## src/rtl/mem_arbiter.sv

```systemverilog
// Shared main-memory arbiter: sequences I/D block fills as pipelined single-word
// reads and issues D-side write-through stores, one transaction at a time.
module mem_arbiter #(
    parameter int unsigned AWIDTH          = 16,
    parameter int unsigned DWIDTH          = 16,
    parameter int unsigned WORDS_PER_BLOCK = 8,
    parameter int unsigned MEM_LATENCY     = 4
) (
    input  logic                               clk,
    input  logic                               rst,
    input  logic                               i_miss,
    input  logic [AWIDTH-1:0]                  i_miss_addr,
    input  logic                               d_miss,
    input  logic [AWIDTH-1:0]                  d_miss_addr,
    input  logic                               d_wr_req,
    input  logic [AWIDTH-1:0]                  d_wr_addr,
    input  logic [DWIDTH-1:0]                  d_wr_data,
    output logic                               d_wr_ack,
    output logic                               mem_en,
    output logic                               mem_wr,
    output logic [AWIDTH-1:0]                  mem_addr,
    output logic [DWIDTH-1:0]                  mem_wdata,
    input  logic                               mem_data_valid,
    input  logic [DWIDTH-1:0]                  mem_rdata,
    output logic [DWIDTH-1:0]                  fill_data,
    output logic [$clog2(WORDS_PER_BLOCK)-1:0] fill_word,
    output logic                               i_fill_we,
    output logic                               d_fill_we,
    output logic                               i_fill_done,
    output logic                               d_fill_done,
    output logic                               busy
);

    localparam int unsigned WW   = $clog2(WORDS_PER_BLOCK);
    localparam int unsigned CW   = WW + 1;
    localparam int unsigned DRW  = $clog2(MEM_LATENCY + 1);
    localparam int unsigned BMSK = 2 * WORDS_PER_BLOCK - 1;

    typedef enum logic [1:0] {IDLE, FILL_I, FILL_D, WRITE} state_t;

    state_t            state;
    logic [CW-1:0]     issue_cnt;
    logic [CW-1:0]     rcv_cnt;
    logic [AWIDTH-1:0] base;
    logic              rr_ptr;
    logic [DRW-1:0]    drain;

    logic [AWIDTH-1:0] i_base;
    logic [AWIDTH-1:0] d_base;
    logic              filling;
    logic              accept;
    logic              last_word;

    assign i_base = i_miss_addr & ~AWIDTH'(BMSK);
    assign d_base = d_miss_addr & ~AWIDTH'(BMSK);

    // Read returns still in flight from before a reset land inside the drain window and are dropped.
    assign filling   = (state == FILL_I) || (state == FILL_D);
    assign accept    = filling && mem_data_valid && (drain == '0);
    assign last_word = (rcv_cnt == CW'(WORDS_PER_BLOCK - 1));

    assign fill_data   = mem_rdata;
    assign fill_word   = rcv_cnt[WW-1:0];
    assign i_fill_we   = accept && (state == FILL_I);
    assign d_fill_we   = accept && (state == FILL_D);
    assign i_fill_done = i_fill_we && last_word;
    assign d_fill_done = d_fill_we && last_word;
    assign busy        = (state != IDLE);

    always_ff @(posedge clk or posedge rst) begin
        if (rst) begin
            state     <= IDLE;
            issue_cnt <= '0;
            rcv_cnt   <= '0;
            base      <= '0;
            rr_ptr    <= 1'b0;
            drain     <= DRW'(MEM_LATENCY);
            d_wr_ack  <= 1'b0;
            mem_en    <= 1'b0;
            mem_wr    <= 1'b0;
            mem_addr  <= '0;
            mem_wdata <= '0;
        end else begin
            if (drain != '0) drain <= drain - DRW'(1);
            case (state)
                IDLE: begin
                    mem_en   <= 1'b0;
                    mem_wr   <= 1'b0;
                    d_wr_ack <= 1'b0;
                    // Stores first; competing misses alternate via rr_ptr (0 = D).
                    if (d_wr_req) begin
                        state     <= WRITE;
                        mem_en    <= 1'b1;
                        mem_wr    <= 1'b1;
                        mem_addr  <= d_wr_addr;
                        mem_wdata <= d_wr_data;
                        d_wr_ack  <= 1'b1;
                    end else if (d_miss && (!i_miss || !rr_ptr)) begin
                        state     <= FILL_D;
                        base      <= d_base;
                        mem_en    <= 1'b1;
                        mem_addr  <= d_base;
                        issue_cnt <= CW'(1);
                        rcv_cnt   <= '0;
                        rr_ptr    <= 1'b1;
                    end else if (i_miss) begin
                        state     <= FILL_I;
                        base      <= i_base;
                        mem_en    <= 1'b1;
                        mem_addr  <= i_base;
                        issue_cnt <= CW'(1);
                        rcv_cnt   <= '0;
                        rr_ptr    <= 1'b0;
                    end
                end
                FILL_I, FILL_D: begin
                    if (issue_cnt < CW'(WORDS_PER_BLOCK)) begin
                        mem_en    <= 1'b1;
                        mem_addr  <= base + AWIDTH'({issue_cnt, 1'b0});
                        issue_cnt <= issue_cnt + CW'(1);
                    end else begin
                        mem_en <= 1'b0;
                    end
                    if (accept) begin
                        rcv_cnt <= rcv_cnt + CW'(1);
                        if (last_word) begin
                            state  <= IDLE;
                            mem_en <= 1'b0;
                        end
                    end
                end
                WRITE: begin
                    state     <= IDLE;
                    mem_en    <= 1'b0;
                    mem_wr    <= 1'b0;
                    mem_wdata <= '0;
                    d_wr_ack  <= 1'b0;
                end
                default: state <= IDLE;
            endcase
        end
    end

endmodule

```

## config.mk

```make
export PLATFORM = asap7
export DESIGN_NAME = mem_arbiter
export DESIGN_NICKNAME = d
export VERILOG_FILES = /design/src/rtl/mem_arbiter.sv
export SDC_FILE = /design/constraint.sdc
export NUM_CORES = 1
export LEC_CHECK = 0
export BUFFER_PORTS_ARGS = -buffer_cell BUFx2_ASAP7_75t_R
export CAP_MARGIN = 20
export CORE_MARGIN = 1
export CORE_UTILIZATION = 25
export CORNER = WC
export CTS_BUF_LIST = BUFx8_ASAP7_75t_R
export DETAILED_ROUTE_END_ITERATION = 10
export PLACE_DENSITY = 0.43
export SLEW_MARGIN = 20
export SYNTH_ARGS = -nofsm -noshare
export SYNTH_HDL_FRONTEND = slang
export SYNTH_SLANG_ARGS = --single-unit
export TNS_END_PERCENT = 50
```

## constraint.sdc

```tcl
# times in ps, capacitances in fF
create_clock -name clk -period 1132 [get_ports clk]
set_input_delay 113.2 -clock clk [delete_from_list [all_inputs] [get_ports clk]]
set_output_delay 113.2 -clock clk [all_outputs]
set_load 1 [all_outputs]
```

# == Yosys cells after proc, flatten, opt, wreduce, memory -nomap -nowiden ==
# Index checks and enable logic that the tools add are counted.
# W data, S select, Z words.
# word_totals
ram_bits,0
mem_count,0
register_bits,64
in_bits,86
latch_bits,0
romBits,0
# op_classes
add_sub_neg,4
muxes,34
multipliers,0
order_cmp,1
n_eq_ne,11
reduce_logical,25
n_shift,0
div,0
bitwise_logic,1
# ops
op,count
$mux W16,5
$pmux W16 S2,2
$mux W4,8
$add A16 B5 Y16,1
$pmux W4 S2,2
$mux W2,5
$ne A2 B2 Y1 const B,5
$mux W1,9
$reduce_and A3 Y1,3
$add A4 B1 Y4 const B,2
$reduce_and A4 Y1,2
$reduce_bool A2 Y1,4
$logic_and A1 B1 Y1,7
$pmux W2 S3,1
$eq A2 B2 Y1 const B,2
$eq A4 B3 Y1 const B,1
$lt A4 B4 Y1 const B,1
$ne A4 B4 Y1 const B,1
$logic_not A3 Y1,1
$ne A3 B3 Y1 const B,1
$pmux W1 S3,1
$reduce_bool A3 Y1,1
$sub A3 B1 Y3 const B,1
$eq A2 B1 Y1 const B,1
7 further kinds,9

# == Depth between registers and ports, before layout ==
# Gate-level depths: netlist (run 1).
# depth
word_depth,6
depth_mapped,7
depth_no_buf,5

# == Least setup slack after synthesis (run 1) ==
# OpenSTA, ideal clock, no wires.
# synth_timing
path_type,input to register
startpoint,in d_wr_req
endpoint,reg rcv_cnt[2]
setup_ps,36.6
slack_ps,726.2
stages,6
required_ps,1095.4
n_path_buf,1
arrival_ps,369.2
cell_sequence,BUFx3 -> INVx1 -> NAND2x2 -> AND2x2 -> OR5x1 -> NAND2x1
# synth_between
elab_chain_cells,2
# synth_lines
element,line,source
from (decl),15,"input logic d_wr_req,"
$ne A2 B2 Y1 (no line),--,
$reduce_and A4 Y1 (no line),--,
to (signal assigned),125,rcv_cnt <= rcv_cnt + CW'(1);
to (decl),43,logic [CW-1:0] rcv_cnt;
# Every way passes these cells.
# A chain may end at the register's enable or synchronous reset.

# == Worst setup path in the final report (run 1) ==
# layout_timing
startpoint,reg state[1]
endpoint,reg mem_addr[7]
# layout_between
elab_chain_cells,4
elab_cells_between_ends,9
# layout_lines
element,line,source
from (decl),41,state_t state;
from (signal assigned),72,state <= IDLE;
from (signal assigned),92,state <= WRITE;
from (signal assigned),99,state <= FILL_D;
$eq A2 B1 Y1 or $eq A2 B2 Y1 (tied branches),85,case (state)
$reduce_or A2 Y1,85,
$ne A2 B2 Y1 (no line) or $reduce_bool A2 Y1 (tied branches),--,
$reduce_and A3 Y1 (no line),--,
to (signal assigned),95,mem_addr <= d_wr_addr;
to (signal assigned),102,mem_addr <= d_base;
to (signal assigned),110,mem_addr <= i_base;
to (decl),21,"output logic [AWIDTH-1:0] mem_addr,"
# Parallel ways exist; a longest one is shown, timed or not.

==> reports/results.ini, run 1 <==
[final_layout]
layout-drive-gt1-share_pct = 40.4
instances_no_fill = 616
nets = 591
fin_util_pct = 31.1
syn2layout_area_growth_pct = 22.0
antenna-diode-count = 0

[flow_run]
drv_cap = 0

[yosys]
ys_async_sr_fraction_pct = 100
syn-cell-area_um2 = 52.5
synth_area_leaders = DFFASRHQNx1 43%, BUFx2 7.2%, OA21x2 6.0%, AO32x1 5.3%, INVx1 4.4%
ys_seq_area_share_pct = 43.3
yosysWarnings = 1
ys_seq_elements = 60
synth_top_area_share_pct = 43.3
yosys-top-cells-count = 60 x DFFASRHQNx1, 53 x INVx1, 52 x BUFx2
netlist_instances = 385
synth_flop_cell = DFFASRHQNx1
avgSynthCellArea_um2 = 0.136
synth_top_area_cell = DFFASRHQNx1
synth.distinct_cells = 37
synth_most_common_cell = DFFASRHQNx1

[timing]
rsz0062_at_grt = false
post-route-period-util_pct = 54.5
tightest_slew_ps = 216
slew_viol_final = 0
skew_ps = 4.14
fin_tns_setup_ps = 0
maxSlewHeadroom_pct = 32.5
fmax_ghz = 1.62
setup_viol = 0
hold_ws_ps = 69.6
final_hold_viol_count = 0
period_needed_ps = 617

[detailed_routing]
wl_per_cell_um = 2.26
wl_m2_um = 555
viasPerCell = 6.50
wl_m4_um = 105
drc = 0
antenna_left = 0
wl_mm = 1.39
m3_length_um = 638
dr.pass1.iters = 4
drtIter0Drc = 64
vias = 4001

[clock_tree]
clkSinkCount = 60
h-tree-depth = 3
clkSlewWorstSetupHoldPaths_ps = 21
cts_tree = built
cts_root_buffer = BUFx8
cts_setup_buffers = 0
cts.hold.buffers_added = 0
cts_resized = 0
clk_latency_ps = 75
cts_buffers = 9
cts_buffer_depth = 2

[global_routing]
grt_pass1_wl_mm = 2.12
track_usage_pct = 6.38
grt_max_degree = 35
overflow = 0
grt_pass1_vias = 3992

[die]
start_util_pct = 25.5
fp.dieW_um = 16.5
die_area_um2 = 272
core_area_um2 = 206
num_io_pins = 145
rows = 53
die_h_um = 16.5

[critical_path]
crit_top_cell = NAND2x1
cp_slowest_cell = NAND2x1
cpPeakStageDelay_ps = 140
path_cells = XOR2x2 -> NAND2x1 -> NAND2x1 -> AND4x1 -> AO221x1
critPathLaunchType = flip-flop
cp_data_required_time_ps = 1177
worstPathArrival_ps = 662
cp_max_fo = 18
worstSetupEndpointType = flip-flop
worstSetupPathType = flip-flop to flip-flop

[placement]
place_congestion = 0.515
dp_hpwl_mm = 1.00
io_buffers = 104
place_inst = 598

[worst_hold_path]
min-delay-path-class = input pin to async pin

[run_status]
outcome = complete, no violations

[power_and_ir_drop]
vdd_drop_max_mv = 1.08
power_density_mw_per_mm2 = 5080
p_leak_nw = 580

cell usage in the layout (no fill, tap or decap):
cell and n:
XNOR2x2 3, AND2x4 1, AND2x2 12, INVx3 3, AO31x2 1, INVx2 2, NOR2x2 1, BUFx8 12
OR5x2 1, OAI21x1 8, OR5x1 1, NOR3x1 1, AO32x1 24, AOI22x1 1, XOR2x2 3, AO221x1 4
AO211x2 1, XNOR2x1 1, OR3x1 13, NAND2x1 20, BUFx10 1, AND4x1 4, AO21x1 24, AOI21x1 4
NAND2x2 1, OR2x2 2, OA22x2 9, INVx1 52, DFFASRHQNx1 60, OR4x2 1, OA21x2 31, NOR2x1 6
OA211x2 11, OA31x2 2, BUFx2 107, OAI22x1 1, OR4x1 5, AND3x1 15, TIEHIx1 60, BUFx6f 1
metal layers:
metal / global-route usage [%] / vias up / share of wire, %
M2: 14.2 / 2206 / 40
M7: 0 / - / 0
M5: 2.75 / 0 / 6.5
M4: 2.07 / 99 / 7.6
M1: - / 1482 / -
M3: 12.3 / 214 / 46
M6: 0 / 0 / 0
through the flow:
| step | total power (W) | cell area (um^2) | setup slack [ps] |
|---|---|---|---|
| after global placement | 0.000279 | 61.4 | 512 |
| after CTS | 0.000330 | 63.8 | 508 |
| after floorplan | 0.000256 | 55.1 | 651 |
| after global routing | 0.000343 | 64.1 | 481 |
| after detailed placement | 0.000281 | 61.4 | 509 |
| final | 0.000326 | 64.1 | 515 |
worst paths after layout:
kind | start | end | slack, ps | cells after the start
worst max register to register | state[1] | mem_addr[7] | 515 | 5
worst min-delay path | rst | mem_addr[2] | 70 | 2
max in group asynchronous | rst | drain[2] | 860 | 4
worst max-delay path | state[1] | mem_addr[7] | 515 | 5
worst min register to register | mem_addr[12] | mem_addr[12] | 84 | 1
min in group clk | d_wr_data[11] | mem_wdata[11] | 72 | 2
cells by family after synthesis:
| group | Yosys count | share of synthesized area [%] |
|---|---|---|
| flip-flops | 60 | 43.3 |
| XOR/XNOR | 7 | 2.16 |
| AND/OR/NAND/NOR | 84 | 14.9 |
| buffers and inverters | 112 | 13.2 |
| other | 1 | 0.0832 |
| AO/OA/AOI/OAI | 121 | 26.3 |
area by class of cell:
class                           instances  area (um^2)
Clock buffer                           12         2.10
Clock inverter                          4        0.262
Timing Repair Buffer                  109         8.15
Tie cell                               60         2.62
Tap cell                              106         3.09
Multi-Input combinational cell        212         22.8
Sequential cell                        60         22.7
Fill cell                            1055          142
Inverter                               53         2.35
flip-flops by register name (all words and copies together) (netlist names):
name       count
rcv_cnt        4
mem_en         1
state          2
rr_ptr         1
mem_addr      16
mem_wr         1
drain          3
base          12
mem_wdata     16
issue_cnt      4
report_power, final:
part,switching [W],internal (W)
Combinational,0.0000835,0.0000904
Sequential,0.0000188,0.0000846
Clock,0.0000192,0.0000289
critical path: cells and delay by family (launching register included):
family           cells  cell delay [ps]
AO/OA/AOI/OAI        1               32
XOR/XNOR             1              112
flip-flops           1              132
AND/OR/NAND/NOR      3              305
(Power assumes the default switching activity.)
==> inputs of run 2 (changes only) <==
--- a/config.mk
+++ b/config.mk
@@ -12,7 +12,7 @@
 export CORNER = WC
 export CTS_BUF_LIST = BUFx8_ASAP7_75t_R
 export DETAILED_ROUTE_END_ITERATION = 10
-export PLACE_DENSITY = 0.43
+export PLACE_DENSITY = 0.45
 export SLEW_MARGIN = 20
 export SYNTH_ARGS = -nofsm -noshare
 export SYNTH_HDL_FRONTEND = slang
==> constraint.sdc (replaced) <==
# times in ps, capacitances in fF
create_clock -name clk -period 560 [get_ports clk]
set_input_delay 56 -clock clk [delete_from_list [all_inputs] [get_ports clk]]
set_output_delay 56 -clock clk [all_outputs]
set_load 1 [all_outputs]
==> run 2 against run 1 <==
Combinational power increased by 110%. Via count increased by 2.2%. Sequential power increased by 100%. Power increased by 100%. Largest power group unchanged. Register-to-register slack got worse by 450 ps. Utilization about the same. Clock power increased by 86%. Hold slack got worse by 53 ps. Wire length decreased by 0.36%.
==> reports/results.ini, run 2 (synthesis results as in run 1) <==
[global_routing]
grt_max_degree = 43  ; +23%
grt_util_m2_pct = 14.1  ; -0.13 points
grt_pass1_wl_mm = 2.05  ; -3.1%
overflow = 0  ; unchanged
track_usage_pct = 6.29  ; -0.094 points
use_m4_pct = 2.02  ; -0.044 points
grt_busiest_layer = M2
m3_usage_pct = 11.8  ; -0.50 points
grt_pass1_vias = 3824  ; -4.2%

[final_layout]
n_fill_cell = 1032  ; -2.2%
instances_no_fill = 620  ; +0.65%
layout-drive-gt1-share_pct = 40.5  ; +0.075 points
final_common_cell = BUFx2
antenna-diode-count = 0  ; unchanged
nets = 596  ; +0.85%
syn2layout_area_growth_pct = 21.9  ; about the same
layout_common_cells = 113 x BUFx2, 60 x DFFASRHQNx1, 60 x TIEHIx1
reg.largest.list = mem_addr: 16 flops, mem_wdata: 16 flops, base: 12 flops
fin_util_pct = 31.1  ; about the same

[critical_path]
reg2reg_to = mem_addr[6]
critPathLaunchType = flip-flop
cp_data_required_time_ps = 605  ; -572 ps
worstSetupPathType = flip-flop to flip-flop
crit_path_start = state[1]
r2r_cells = 5  ; unchanged
r2r_setup_slack_ps = 65  ; -450 ps
reg2reg_from = state[1]
worstSetupEndpointType = flip-flop
cp_max_fo = 14  ; -4
worstPathArrival_ps = 540  ; -122 ps

[clock_tree]
cts_buffers = 9  ; unchanged
cts_root_buffer = BUFx8
cts.hold.buffers_added = 0  ; unchanged
h-tree-depth = 3  ; unchanged
clkSinkCount = 60  ; unchanged
cts_buffer_depth = 2  ; unchanged
cts_tree = built
clk_latency_ps = 75  ; about the same
clkSlewWorstSetupHoldPaths_ps = 20  ; about the same
cts_resized = 0  ; unchanged
cts_setup_buffers = 0  ; unchanged

[timing]
slew_viol_final = 0  ; unchanged
final_hold_viol_count = 0  ; unchanged
fin_tns_setup_ps = 0  ; unchanged
period_needed_ps = 495  ; -122 ps
fmax_ghz = 2.02  ; +25%
rsz0062_at_grt = false
setup_viol = 0  ; unchanged
skew_ps = 3.76  ; -0.389 ps
tightest_slew_ps = 214  ; -1.67 ps
maxSlewHeadroom_pct = 33.0  ; +0.52 points
post-route-period-util_pct = 88.4  ; +34 points

[flow_run]
drv_cap = 0  ; unchanged

[detailed_routing]
wl_mm = 1.39  ; -0.36%
wl_per_cell_um = 2.23  ; -1.0%
viasPerCell = 6.60  ; +1.5%
vias = 4089  ; +2.2%
drtIter0Drc = 107  ; +67%
antenna_left = 0  ; unchanged
dr.pass1.iters = 4  ; unchanged
drc = 0  ; unchanged

[die]
num_io_pins = 145  ; unchanged
rows = 53  ; unchanged
die_area_um2 = 272  ; unchanged
fp.dieW_um = 16.5  ; unchanged
core_area_um2 = 206  ; unchanged
die_h_um = 16.5  ; unchanged
start_util_pct = 25.5  ; unchanged

[power_and_ir_drop]
finalPower_w = 0.000655  ; +100%
p_leak_nw = 576  ; -0.71%
vdd_drop_max_mv = 1.79  ; +66%
power_density_mw_per_mm2 = 10200  ; +100%

[run_status]
outcome = complete, no violations

[placement]
place_congestion = 0.547  ; +6.1%
dp_hpwl_mm = 1.03  ; +3.1%
place_inst = 605  ; +1.2%
io_buffers = 104  ; unchanged

[worst_hold_path]
holdPathStages = 2
min-delay-path-class = input pin to flip-flop
min_to = mem_wdata[14]
hp-start = d_wr_data[14]

-- run 2: changes by cell type in the layout (fill, tap and decap cells not counted) --
cell and delta:
BUFx6f -1, INVx3 -2, INVx1 +2, BUFx3 +1, BUFx2 +6, BUFx8 -1
BUFx10 -1
-- run 2: metal layers --
metal,wire length (um),vias up
M1,-,1490
M2,541,2245
M3,631,253
M4,129,97
M5,82,4
M6,0,0
M7,0,-
-- run 2: stage by stage --
| step | hold slack [ps] | setup slack, ps | instance area [um^2] |
|---|---|---|---|
| global route | 10.0 | 43.7 | 64.1 |
| finish | 16.6 | 64.7 | 64.1 |
| global placement | 86.2 | 69.7 | 61.9 |
| CTS | 13.2 | 61.4 | 64.1 |
| floorplan | 80.2 | 136 | 55.1 |
| detailed placement | 87.2 | 63.9 | 61.9 |
-- run 2: cell type report --
type | count | area [um^2] | area share (%)
clock buffers | 11 | 1.92 | 3.00
clock inverters | 4 | 0.204 | 0.319
inverters | 53 | 2.35 | 3.66
multi-input cells | 212 | 22.8 | 35.6
flip-flops and latches | 60 | 22.7 | 35.5
well taps | 106 | 3.09 | 4.82
tie cells | 60 | 2.62 | 4.10
repair buffers | 114 | 8.33 | 13.0
-- run 2: how the worst max path moves through the flow --
| stage | endpoint | slack, ps | cells past startpoint |
|---|---|---|---|
| after floorplan | drain[2] | 136 | 1 |
| after global placement | mem_addr[6] | 70 | 5 |
| after detailed placement | mem_addr[6] | 64 | 5 |
| after CTS | mem_addr[9] | 61 | 5 |
| after global routing | mem_addr[9] | 44 | 5 |
| final | mem_addr[6] | 65 | 5 |
-- run 2: critical path: stages, from the launching register on --
cell         delay, ps
DFFASRHQNx1        126
OA211x2             86
NOR2x2              58
NAND2x1             81
BUFx2               70
OA22x2              42
-- run 2: power breakdown --
group          switching, W  leakage (nW)  internal, W
Combinational      0.000172           397     0.000186
Clock             0.0000362          38.4    0.0000530
Sequential        0.0000359           141     0.000171
==> inputs of run 3 (changes only) <==
--- a/config.mk
+++ b/config.mk
@@ -8,11 +8,11 @@
 export BUFFER_PORTS_ARGS = -buffer_cell BUFx2_ASAP7_75t_R
 export CAP_MARGIN = 20
 export CORE_MARGIN = 1
-export CORE_UTILIZATION = 25
+export CORE_UTILIZATION = 48
 export CORNER = WC
 export CTS_BUF_LIST = BUFx8_ASAP7_75t_R
 export DETAILED_ROUTE_END_ITERATION = 10
-export PLACE_DENSITY = 0.45
+export PLACE_DENSITY = 0.76
 export SLEW_MARGIN = 20
 export SYNTH_ARGS = -nofsm -noshare
 export SYNTH_HDL_FRONTEND = slang
==> run 3 against run 2 <==
Largest power group unchanged. Via count is 0.20% higher. Critical path depth unchanged. Fmax up 1.5%. Clock power increased by 0.7%. Critical path type unchanged. Die area shrank 43%. Global-route usage up 3.4 points.
==> reports/results.ini, run 3 (synthesis results as in run 1) <==
[timing]
fmax_ghz = 2.05  ; +1.5%
slew_viol_final = 0  ; unchanged
setup_viol = 0  ; unchanged
period_needed_ps = 488  ; -7.28 ps
skew_ps = 3.53  ; -0.221 ps
maxSlewHeadroom_pct = 45.0  ; +12 points
hold_ws_ps = 16.8  ; +0.274 ps
fin_tns_setup_ps = 0  ; unchanged
post-route-period-util_pct = 87.1  ; -1.3 points
rsz0062_at_grt = false
tightest_slew_ps = 176  ; -38.4 ps
final_hold_viol_count = 0  ; unchanged

[critical_path]
path_cells = OA211x2 -> NOR2x2 -> NAND2x1 -> BUFx2 -> OA22x2
worstSetupPathType = flip-flop to flip-flop
r2r_cells = 5  ; unchanged
cpPeakStageDelay_ps = 126  ; about the same
cp_data_required_time_ps = 603  ; -2 ps
worstPathArrival_ps = 531  ; -9 ps
worstSetupEndpointType = flip-flop
cp_slowest_cell = DFFASRHQNx1
cp_max_fo = 14  ; unchanged
critPathLaunchType = flip-flop
r2r_setup_slack_ps = 72  ; +7 ps
reg2reg_from = state[1]
reg2reg_to = mem_addr[15]

[die]
rows = 38  ; -28%
die_h_um = 12.5  ; -24%
die_area_um2 = 155  ; -43%
start_util_pct = 49.1  ; +24 points
fp.dieW_um = 12.5  ; -24%
num_io_pins = 145  ; unchanged
core_area_um2 = 107  ; -48%

[clock_tree]
cts_resized = 0  ; unchanged
cts_setup_buffers = 0  ; unchanged
cts_tree = built
cts_buffer_depth = 2  ; unchanged
cts.hold.buffers_added = 0  ; unchanged
cts_root_buffer = BUFx8
clkSlewWorstSetupHoldPaths_ps = 21  ; about the same
clkSinkCount = 60  ; unchanged
cts_buffers = 9  ; unchanged
h-tree-depth = 3  ; unchanged
clk_latency_ps = 74  ; about the same

[global_routing]
m3_usage_pct = 19.5  ; +7.7 points
grt_busiest_layer = M2
overflow = 0  ; unchanged
use_m4_pct = 3.09  ; +1.1 points
grt_max_degree = 35  ; -19%
grt_pass1_vias = 3965  ; +3.7%
grt_pass1_wl_mm = 1.88  ; -8.4%
track_usage_pct = 9.70  ; +3.4 points
grt_util_m2_pct = 20.2  ; +6.1 points

[placement]
io_buffers = 104  ; unchanged
place_inst = 573  ; -5.3%
dp_hpwl_um = 903  ; -13%
place_congestion = 0.532  ; -2.7%

[detailed_routing]
wl_mm = 1.20  ; -13%
vias = 4097  ; +0.20%
dr.pass1.iters = 4  ; unchanged
antenna_left = 0  ; unchanged
wl_per_cell_um = 2.04  ; -8.6%
drtIter0Drc = 98  ; -8.4%
drc = 0  ; unchanged
viasPerCell = 6.96  ; +5.5%

[flow_run]
drv_cap = 0  ; unchanged

[run_status]
outcome = complete, no violations

[power_and_ir_drop]
p_leak_nw = 575  ; -0.23%
vdd_drop_max_mv = 3.99  ; +120%
power_density_mw_per_mm2 = 10300  ; +1.2%

[worst_hold_path]
holdPathStages = 2  ; unchanged
min-delay-path-class = input pin to flip-flop
min_to = mem_wdata[6]
hp-start = d_wr_data[6]

[final_layout]
nets = 594  ; -0.34%
n_fill_cell = 591  ; -43%
instances_no_fill = 589  ; -5.0%
reg.largest.list = mem_addr: 16 flops, mem_wdata: 16 flops, base: 12 flops
fin_util_pct = 59.0  ; +28 points
layout_common_cells = 110 x BUFx2, 60 x DFFASRHQNx1, 60 x TIEHIx1
syn2layout_area_growth_pct = 20.1
final_common_cell = BUFx2
antenna-diode-count = 0  ; unchanged
layout-drive-gt1-share_pct = 40.0  ; -0.51 points

run 3: cell types whose count changed in the layout (fill, tap and decap cells not counted):
cell	delta
BUFx2	-3
INVx2	-2
BUFx3	+1
INVx3	+1
INVx1	+2
run 3: critical path: cells and delay by family (launching register included):
family | cells | cell delay, ps
AO/OA/AOI/OAI | 2 | 134
buffers and inverters | 1 | 71
flip-flops | 1 | 126
AND/OR/NAND/NOR | 2 | 121
run 3: metal layers:
| layer | vias up | wire [um] |
|---|---|---|
| M7 | - | 0 |
| M6 | 2 | 0 |
| M3 | 332 | 583 |
| M2 | 2168 | 380 |
| M4 | 99 | 152 |
| M5 | 8 | 84 |
| M1 | 1488 | - |
run 3: power by group:
part	total, W	switching (W)	leakage, nW	internal (W)
sequential	0.000208	0.0000365	141	0.000171
combinational	0.000355	0.000169	395	0.000186
clock	0.0000899	0.0000364	38.8	0.0000534
run 3: how the worst max path moves through the flow:
stage,to,cells past startpoint,startpoint
floorplan,drain[2],1,rst
detailed placement,mem_addr[8],5,state[1]
CTS,mem_addr[15],5,state[1]
finish,mem_addr[15],5,state[1]
global route,mem_addr[15],5,state[1]
global placement,mem_addr[15],5,state[1]
run 3: metrics by stage:
step / instance area (um^2) / worst slack (ps) / power [W]
2_1_floorplan: 55.1 / 136 / 0.000518
3_3_place_gp: 60.9 / 85.5 / 0.000559
3_5_place_dp: 60.9 / 80.7 / 0.000565
4_1_cts: 63.1 / 77.8 / 0.000654
5_1_grt: 63.1 / 59.3 / 0.000678
6_report: 63.1 / 72.0 / 0.000653
run 3: cell type report:
cell class / instances / area [um^2] / share of cell area, %
Multi-Input combinational cell: 212 / 22.8 / 36.1
Sequential cell: 60 / 22.7 / 36.0
Timing Repair Buffer: 112 / 8.19 / 13.0
Tie cell: 60 / 2.62 / 4.16
Inverter: 53 / 2.35 / 3.72
Tap cell: 76 / 2.22 / 3.51
Clock buffer: 11 / 1.92 / 3.05
Clock inverter: 5 / 0.248 / 0.393
